**config.mk**
```make
export PLATFORM = ihp-sg13g2
export DESIGN_NAME = econet_hdlc_serializer
export DESIGN_NICKNAME = d
export VERILOG_FILES = /design/src/rtl/econet_hdlc_serializer_pkg.sv /design/src/rtl/econet_zero_insert.sv /design/src/rtl/econet_hdlc_serializer.sv
export SDC_FILE = /design/constraint.sdc
export NUM_CORES = 1
export LEC_CHECK = 0
export ABC_CLOCK_PERIOD_IN_PS = 1200
export BUFFER_PORTS_ARGS = -buffer_cell sg13g2_buf_2
export CAP_MARGIN = 20
export CORE_AREA = 20 20 83 86
export DETAILED_ROUTE_END_ITERATION = 8
export DIE_AREA = 0 0 103 106
export PLACE_DENSITY = 0.76
export SLEW_MARGIN = 20
export SYNTH_ARGS = -nofsm -noshare
export SYNTH_HDL_FRONTEND = slang
export SYNTH_SLANG_ARGS = --single-unit
```
**constraint.sdc**
```tcl
create_clock -name econet_clk -period 1.2 [get_ports econet_clk]
set_input_delay 0.12 -clock econet_clk [delete_from_list [all_inputs] [get_ports econet_clk]]
set_output_delay 0.12 -clock econet_clk [all_outputs]
set_load 0.02 [all_outputs]
```
**src/rtl/econet_hdlc_serializer_pkg.sv**
```systemverilog
// Shared constants and state encoding for the Econet HDLC transmit serializer.
package econet_hdlc_serializer_pkg;

  localparam logic [7:0] ECO_FLAG        = 8'h7E;
  localparam logic [2:0] ECO_STUFF_LIMIT = 3'd5;

  typedef enum logic [1:0] {
    ECO_IDLE       = 2'd0,
    ECO_OPEN_FLAG  = 2'd1,
    ECO_DATA       = 2'd2,
    ECO_CLOSE_FLAG = 2'd3
  } eco_state_e;

endpackage

```
**src/rtl/econet_zero_insert.sv**
```systemverilog
// HDLC zero insertion: counts consecutive data 1s and flags a stuff period after five.
module econet_zero_insert
  import econet_hdlc_serializer_pkg::*;
(
  input  logic econet_clk,
  input  logic reset,
  input  logic line_bit,
  input  logic enable,
  input  logic clear,
  output logic stuff,
  output logic out_bit
);

  logic [2:0] ones_cnt;

  assign stuff   = (ones_cnt == ECO_STUFF_LIMIT);
  assign out_bit = line_bit & ~stuff;

  // A stuffed 0 is a real line 0, so it restarts the run just like a data 0.
  always_ff @(negedge econet_clk) begin
    if (reset || clear) begin
      ones_cnt <= '0;
    end else if (enable) begin
      if (stuff || !line_bit) ones_cnt <= '0;
      else                    ones_cnt <= ones_cnt + 3'd1;
    end
  end

endmodule

```
**src/rtl/econet_hdlc_serializer.sv**
```systemverilog
// Econet transmit serializer: opening flag(s), zero-inserted bytes LSB first, closing flag(s).
module econet_hdlc_serializer
  import econet_hdlc_serializer_pkg::*;
#(
  parameter int   OPEN_FLAGS  = 1,
  parameter int   CLOSE_FLAGS = 1,
  parameter logic IDLE_LEVEL  = 1'b1
) (
  input  logic       econet_clk,
  input  logic       reset,
  input  logic [7:0] tx_byte,
  input  logic       start_frame,
  input  logic       end_frame,
  output logic       request_byte,
  output logic       econet_data,
  output logic       transmitting,
  output eco_state_e dbg_state
);

  localparam int MAX_FLAGS = (OPEN_FLAGS > CLOSE_FLAGS) ? OPEN_FLAGS : CLOSE_FLAGS;
  localparam int FLAG_W    = $clog2(MAX_FLAGS + 1);

  eco_state_e        state, state_n;
  logic [7:0]        shift_reg, shift_n;
  logic [2:0]        bit_cnt, bit_n;
  logic [FLAG_W-1:0] flag_cnt, flag_n;
  logic              data_n, tx_n, req_n;
  logic              zi_bit, zi_en, zi_clear, zi_stuff, zi_out;

  econet_zero_insert u_zero_insert (
    .econet_clk (econet_clk),
    .reset      (reset),
    .line_bit   (zi_bit),
    .enable     (zi_en),
    .clear      (zi_clear),
    .stuff      (zi_stuff),
    .out_bit    (zi_out)
  );

  assign dbg_state = state;

  // shift_reg[0] is always the bit currently on the line; bit_cnt is its index.
  always_comb begin
    state_n  = state;
    shift_n  = shift_reg;
    bit_n    = bit_cnt;
    flag_n   = flag_cnt;
    data_n   = econet_data;
    tx_n     = transmitting;
    req_n    = 1'b0;
    zi_bit   = 1'b0;
    zi_en    = 1'b0;
    zi_clear = 1'b1;
    case (state)
      ECO_IDLE: begin
        data_n = IDLE_LEVEL;
        tx_n   = 1'b0;
        if (start_frame) begin
          state_n = ECO_OPEN_FLAG;
          shift_n = ECO_FLAG;
          data_n  = ECO_FLAG[0];
          bit_n   = '0;
          flag_n  = '0;
          tx_n    = 1'b1;
        end
      end
      ECO_OPEN_FLAG, ECO_DATA: begin
        zi_clear = (state != ECO_DATA);
        if (state == ECO_DATA && zi_stuff) begin
          // Stall one period for the inserted 0; this also defers a byte-boundary load.
          zi_en  = 1'b1;
          data_n = zi_out;
        end else if (bit_cnt == 3'd7) begin
          bit_n = '0;
          if (state == ECO_OPEN_FLAG && flag_cnt != FLAG_W'(OPEN_FLAGS - 1)) begin
            flag_n  = flag_cnt + FLAG_W'(1);
            shift_n = ECO_FLAG;
            data_n  = ECO_FLAG[0];
          end else begin
            req_n = 1'b1;
            if (end_frame) begin
              state_n  = ECO_CLOSE_FLAG;
              shift_n  = ECO_FLAG;
              data_n   = ECO_FLAG[0];
              flag_n   = '0;
              zi_clear = 1'b1;
            end else begin
              state_n  = ECO_DATA;
              shift_n  = tx_byte;
              zi_bit   = tx_byte[0];
              zi_en    = 1'b1;
              zi_clear = 1'b0;
              data_n   = zi_out;
            end
          end
        end else begin
          shift_n = shift_reg >> 1;
          bit_n   = bit_cnt + 3'd1;
          if (state == ECO_DATA) begin
            zi_bit = shift_reg[1];
            zi_en  = 1'b1;
            data_n = zi_out;
          end else begin
            data_n = shift_reg[1];
          end
        end
      end
      ECO_CLOSE_FLAG: begin
        if (bit_cnt == 3'd7) begin
          bit_n = '0;
          if (flag_cnt == FLAG_W'(CLOSE_FLAGS - 1)) begin
            state_n = ECO_IDLE;
            data_n  = IDLE_LEVEL;
            tx_n    = 1'b0;
          end else begin
            flag_n  = flag_cnt + FLAG_W'(1);
            shift_n = ECO_FLAG;
            data_n  = ECO_FLAG[0];
          end
        end else begin
          shift_n = shift_reg >> 1;
          bit_n   = bit_cnt + 3'd1;
          data_n  = shift_reg[1];
        end
      end
      default: state_n = ECO_IDLE;
    endcase
  end

  always_ff @(negedge econet_clk) begin
    if (reset) begin
      state        <= ECO_IDLE;
      shift_reg    <= '0;
      bit_cnt      <= '0;
      flag_cnt     <= '0;
      econet_data  <= IDLE_LEVEL;
      transmitting <= 1'b0;
      request_byte <= 1'b0;
    end else begin
      state        <= state_n;
      shift_reg    <= shift_n;
      bit_cnt      <= bit_n;
      flag_cnt     <= flag_n;
      econet_data  <= data_n;
      transmitting <= tx_n;
      request_byte <= req_n;
    end
  end

endmodule

```
==> summary.txt, run 1 <==
Timing
  – Fin worst setup slack: -0.0561 ns
  – Max-fanout violation count: 0
  – Setup tns final: -0.334 ns
  – Unrepaired setup endpoints after global routing: yes
  – Worst slew pin tran: around 0.22 ns
  – Hold Slack: 0.327 ns
  – Slew Limit Fails: 0
  – Setup violators final: 11
  – Final hold violations: 0
  – Clock Skew: ~0.019 ns
  – Slew HR: 91.2%

Finish
  – Most common cell after layout, fill and taps aside: inv_1
  – Max reg flops: 7
  – Antenna Diode Count: 0
  – Post-layout util: a little under three quarters
  – Layout area overhead: 30.2%
  – Share of post-route cells with drive strength above 1: 18.6%
  – Most frequent cells in the layout: 21 x inv_1, 19 x nor2b_1, 19 x buf_1
  – Final #Nets: roughly 210
  – Filler cells: approximately 190

Drt
  – First-pass iteration count of the detailed router: 4
  – Vias: 1,117
  – Final wirelength: 4080 um
  – Initial DRC Count: 119
  – Routed vias/inst: between 5 and 6
  – Routed len/inst: 20.5 um
  – DRC: 0
  – Number of routed nets with antenna violations: 0

Worst hold path
  – WHS Path Cells: 1
  – Critical hold path startpoint: u_zero_insert.ones_cnt[0]$_SDFFE_NP0P_
  – Worst hold path type: register to register

Die
  – Cell row count: 16
  – Starting Density: 54.5%
  – Die height: 106 um
  – N_taps: 0
  – Die width: 103 um
  – Die area: 10,900 um^2
  – Top Ports: 17
  – CORE AREA: approximately 3800 um^2

Placed design
  – Gpl congestion: 0.473
  – Dpl hpwl: 2940 um
  – PortBufs: 16

Power
  – Power per Cell Area: between 500 and 600 nW/um^2
  – Total power: 0.00145 W
  – Peak supply drop: 7.94 mV
  – Leak Pwr: 83.3 nW

Synth
  – Yosys reg bits: 18
  – Syn Inst Count: 126
  – Largest area contributor in the netlist: dfrbpq_1
  – Number of synthesis warnings: 1
  – Post-synth cell types: 28
  – Area contributors post-synth: dfrbpq_1 43%, nor2b_1 8.4%, mux2_1 7.9%
  – Mapped cell area: 2060 um^2
  – Top cell type's share of synthesized area: between 40% and 50%
  – Post-synthesis sequential area ratio: 42.9%
  – Synth Area per Inst: 16.3 um^2
  – Top FF cell, synth: dfrbpq_1

GRT
  – Total GRT Usage: 5.58%
  – First-pass GRT wire length: ~6700 um
  – Overflow after GRT: 0
  – Vias in the first global route: roughly 1,100
  – Metal2 usage: 15.4%
  – Metal4 Track Usage GR: 0%
  – GR Metal3 Demand/Resource: roughly 8.0%
  – Initial antenna violation count: 0
  – GRT busiest layer: Metal2
  – Largest net degree at the start of global routing: 9

CTS
  – Clock-pin slew on the worst setup and hold paths: 0.03 ns
  – # clock sinks: 18
  – TritonCTS clock tree: done
  – Longest Clk Path Bufs: 2
  – H-Tree Depth: 2
  – CTS Buf Count: 5
  – Worst-Skew Late Latency: 0.23 ns
  – Hold buffer count at CTS: 0
  – Root buffer cell: buf_2

Setup path
  – Worst Setup Path Type: input pin to register
  – Worst endpoint required time: 0.70 ns
  – CP peak stage delay: around 0.16 ns
  – Cells on worst reg2reg path: 7
  – Critical Path Fanout Max: 7
  – Worst EP arrival: roughly 0.75 ns
  – Startpoint types: input pin
  – Worst r2r src: dbg_state[0]$_SDFFE_NP0P_
  – Critical-path cell list: buf_16 -> or3_2 -> o21ai_1 -> or2_1 -> buf_8 -> mux2_1
  – Crit path from: start_frame
  – Slowest-stage cell, CP: or3_2
  – Worst Setup End Kind: register

Flow run
  – Max Cap Viol: 0

Status
  – Status: complete, but fails checks
  – Failing checks: setup timing
## power breakdown
group	internal (W)	switching [W]
logic	0.000123	0.0000886
registers	0.000864	0.0000191
clock network	0.000134	0.000221
total	0.00112	0.000329
## worst max-delay path: cells and delay by family
| family | cells | cell delay (ns) |
|---|---|---|
| mux | 1 | 0.15 |
| compound gates | 1 | 0.06 |
| simple gates | 2 | 0.27 |
| buf+inv | 2 | 0.15 |
## cell usage after synthesis, types with 3 or more instances
| cell type | number |
|---|---|
| nor3_1 | 5 |
| nand3_1 | 3 |
| and2_1 | 4 |
| nor2b_1 | 19 |
| nor2_1 | 7 |
| buf_8 | 4 |
| mux2_1 | 9 |
| a21oi_1 | 13 |
| dfrbpq_1 | 18 |
| a221oi_1 | 7 |
| nand2b_1 | 5 |
| o21ai_1 | 10 |
## metrics by stage
stage	instance area (um^2)	worst slack, ns	cells
floorplan	2180	-0.199	143
global placement	2380	-0.272	172
detailed placement	2380	-0.290	172
CTS	2650	-0.0526	200
global route	2680	-0.0888	199
finish	2680	-0.0561	199
## final cells by class
cell class / instances / area, um^2 / area share [%]
Clock buffer: 5 / 45.4 / 1.69
Sequential cell: 18 / 891 / 33.2
Multi-Input combinational cell: 95 / 1020 / 38.1
Inverter: 3 / 20.0 / 0.745
Timing Repair Buffer: 40 / 463 / 17.3
Tie cell: 18 / 131 / 4.87
Clock inverter: 20 / 109 / 4.06
## worst paths after layout
check | end | slack, ns
max | shift_reg[5]$_SDFFE_NP0P_ | -0.06
min | u_zero_insert.ones_cnt[0]$_SDFFE_NP0P_ | 0.33
max reg2reg | shift_reg[5]$_SDFFE_NP0P_ | 0.02
min reg2reg | u_zero_insert.ones_cnt[0]$_SDFFE_NP0P_ | 0.33
## cell families after synthesis
logic type             Yosys count  share of synthesized area [%]
buffers and inverters           12                           7.67
XOR/XNOR                         2                           1.41
other                            1                          0.353
flip-flops                      18                           42.9
multiplexers                     9                           7.94
AND/OR/NAND/NOR                 52                           23.5
AO/OA/AOI/OAI                   32                           16.2
## repair_timing
| item | CTS | global route |
|---|---|---|
| resized for setup | 11 | 5 |
| pin swaps | 0 | 1 |
| endpoints found under the setup margin | 12 | 18 |
| endpoints found under the hold margin | 0 | 0 |
| setup buffers | 4 | 0 |
## routing by layer
| metal | share of wire (%) | up-vias | wire, um |
|---|---|---|---|
| Metal5 | 0 | - | 0 |
| Metal4 | 6.3 | 0 | 255 |
| Metal3 | 40 | 43 | 1650 |
| Metal2 | 53 | 489 | 2170 |
| Metal1 | - | 585 | - |
Note: power is estimated with default switching activity, not from simulation.
==> run 2: changes to the inputs <==
==> constraint.sdc (replaced) <==
create_clock -name econet_clk -period 1.2 [get_ports econet_clk]
set_input_delay 0.18 -clock econet_clk [delete_from_list [all_inputs] [get_ports econet_clk]]
set_output_delay 0.18 -clock econet_clk [all_outputs]
set_load 0.02 [all_outputs]
==> summary.txt, run 2 (synthesis gave the netlist of run 1 again) <==
Drt
  – Routed vias/inst: 5.42 (-3.5%)
  – DRC: 0 (unchanged)
  – WL Metal4: 145 um (-43%)
  – Final wirelength: 3750 um (-8.0%)
  – Initial DRC Count: 39 (-67%)
  – Routed len/inst: 18.9 um (-7.5%)
  – Number of routed nets with antenna violations: 0 (unchanged)
  – WL Metal2: 2150 um (-1.2%)
  – WL Metal3: 1460 um (-11%)
  – Vias: 1,073 (-3.9%)
  – Top routing layer in use: Metal4
  – First-pass iteration count of the detailed router: 4 (unchanged)

Setup path
  – Cells on worst reg2reg path: 6 (-1)
  – Crit path from: start_frame
  – FF-to-FF End: shift_reg[3]$_SDFFE_NP0P_
  – Startpoint types: input pin
  – Worst endpoint required time: 0.70 ns (about the same)
  – Critical Path Fanout Max: 7 (unchanged)
  – Worst Setup End Kind: register
  – Worst Setup Path Type: input pin to register
  – Reg2Reg Setup Slack: 0.09 ns (+0.07 ns)
  – Worst r2r src: dbg_state[0]$_SDFFE_NP0P_
  – Worst EP arrival: 0.81 ns (+0.06 ns)

Die
  – CORE AREA: 3770 um^2 (unchanged)
  – Starting Density: 54.5% (unchanged)
  – Die width: 103 um (unchanged)
  – Die height: 106 um (unchanged)
  – Top Ports: 17 (unchanged)
  – Cell row count: 16 (unchanged)
  – N_taps: 0 (unchanged)
  – Die area: 10,900 um^2 (unchanged)

Power
  – Combinational Power Share: 14.5% (about the same)
  – Sequential share of power: 61.3% (+0.4 points)
  – Peak supply drop: 6.24 mV (-21%)
  – Clk pwr share: 24.2% (-0.3 points)
  – Leak Pwr: 83.7 nW (+0.48%)
  – Net Switching: 0.000321 W (-2.3%)
  – Internal power: 0.00112 W (-0.12%)
  – Power per Cell Area: 539 nW/um^2 (-0.49%)
  – Switching share of power: 22.3% (-0.39 points)

Placed design
  – Cell count after placement: 171 (-0.58%)
  – Gpl congestion: 0.473 (+0.13%)
  – PortBufs: 16 (unchanged)
  – Dpl hpwl: 2840 um (-3.4%)

CTS
  – H-Tree Depth: 2 (unchanged)
  – # clock sinks: 18 (unchanged)
  – TritonCTS clock tree: done
  – Longest Clk Path Bufs: 2 (unchanged)
  – Clock-pin slew on the worst setup and hold paths: 0.03 ns (about the same)
  – Root buffer cell: buf_2
  – CTS Buf Count: 5 (unchanged)
  – Worst-Skew Late Latency: 0.22 ns (about the same)

Finish
  – Antenna Diode Count: 0 (unchanged)
  – Share of post-route cells with drive strength above 1: 18.2% (-0.41 points)
  – Layout area overhead: 30.1%
  – Max reg flops: 7 (unchanged)
  – Final non-filler cell total: 198 (-0.50%)
  – Most frequent cells in the layout: 21 x inv_1, 18 x nor2b_1, 18 x tiehi, 18 x buf_2, 18 x buf_1
  – Most common cell after layout, fill and taps aside: inv_1
  – Final #Nets: 210 (-0.47%)
  – Filler cells: 186 (unchanged)

Timing
  – Unrepaired setup endpoints after global routing: yes
  – Setup tns final: -1.16 ns (-0.824 ns)
  – Worst slew pin tran: 0.194 ns (-0.0253 ns)
  – Hold Slack: 0.324 ns (-0.00367 ns)
  – Setup violators final: 14 (+3)
  – Max-fanout violation count: 0 (unchanged)
  – Slew HR: 92.3% (+1.0 points)
  – Fin worst setup slack: -0.111 ns (-0.0552 ns)
  – Final hold violations: 0 (unchanged)
  – Clock Skew: 0.0142 ns (-0.00434 ns)
  – Slew Limit Fails: 0 (unchanged)

Flow run
  – Max Cap Viol: 0 (unchanged)

Worst hold path
  – Hold endpoint: u_zero_insert.ones_cnt[0]$_SDFFE_NP0P_
  – WHS Path Cells: 1 (unchanged)
  – Worst hold path type: register to register
  – Critical hold path startpoint: u_zero_insert.ones_cnt[0]$_SDFFE_NP0P_

GRT
  – Vias in the first global route: 1,076 (-3.5%)
  – First-pass GRT wire length: 6200 um (-7.5%)
  – Total GRT Usage: 5.12% (-0.46 points)
  – Overflow after GRT: 0 (unchanged)
  – Initial antenna violation count: 0 (unchanged)
  – Largest net degree at the start of global routing: 9 (unchanged)

Status
  – Status: complete, but fails checks
  – Failing checks: setup timing
==> run 2: cell count changes in the layout (fill, tap and decap cells not counted), sizes merged <==
cell  before  now
buf       45   44
==> run 2: how the worst max path moves through the flow <==
stage          slack (ns)                        end  cells after the start
2_1_floorplan       -0.26  shift_reg[6]$_SDFFE_NP0P_                      5
3_3_place_gp        -0.34  shift_reg[1]$_SDFFE_NP0P_                      6
3_5_place_dp        -0.34  shift_reg[6]$_SDFFE_NP0P_                      6
4_1_cts             -0.11  shift_reg[6]$_SDFFE_NP0P_                      6
5_1_grt             -0.11  shift_reg[3]$_SDFFE_NP0P_                      6
6_report            -0.11  shift_reg[6]$_SDFFE_NP0P_                      6
==> run 2: cell type report <==
cell class / instances / area [um^2] / share of cell area, %
inverters: 3 / 20.0 / 0.746
multi-input cells: 95 / 1030 / 38.3
clock buffers: 5 / 45.4 / 1.69
flip-flops and latches: 18 / 887 / 33.2
repair buffers: 39 / 459 / 17.2
tie cells: 18 / 131 / 4.88
clock inverters: 20 / 109 / 4.07
==> run 2: power groups by stage <==
stage	Clock, W	Sequential (W)	Combinational, W
3_3_place_gp	0.0000674	0.000885	0.000180
2_1_floorplan	0.0000674	0.000886	0.000131
5_1_grt	0.000411	0.000885	0.000229
3_5_place_dp	0.0000674	0.000885	0.000186
6_report	0.000350	0.000883	0.000209
4_1_cts	0.000353	0.000882	0.000205
==> run 2: critical path: stages <==
cell and delay, ns:
buf_16 0.06, or3_2 0.17, o21ai_1 0.05, or2_1 0.11, buf_8 0.09, mux2_1 0.15
==> run 2: routing by layer <==
metal	global-route usage, %	vias to the layer above
Metal5	0	-
Metal3	7.37	38
Metal1	-	583
Metal2	14.0	452
Metal4	0.0920	0
==> run 2: timing repair <==
| action | in CTS | in global routing |
|---|---|---|
| hold buffers | 0 | 0 |
| pin swaps | 2 | 2 |
| gates resized for setup | 9 | 3 |
| setup endpoints to repair | 17 | 16 |
| setup buffers | 2 | 1 |
==> run 2: metrics by stage <==
stage / setup slack [ns] / instance area, um^2 / util (%) / power, W
3_3_place_gp: -0.335 / 2400 / 63.6 / 0.00113
6_report: -0.111 / 2680 / 70.9 / 0.00144
5_1_grt: -0.113 / 2680 / 70.9 / 0.00153
3_5_place_dp: -0.344 / 2400 / 63.6 / 0.00114
2_1_floorplan: -0.259 / 2200 / - / 0.00108
4_1_cts: -0.109 / 2650 / 70.2 / 0.00144
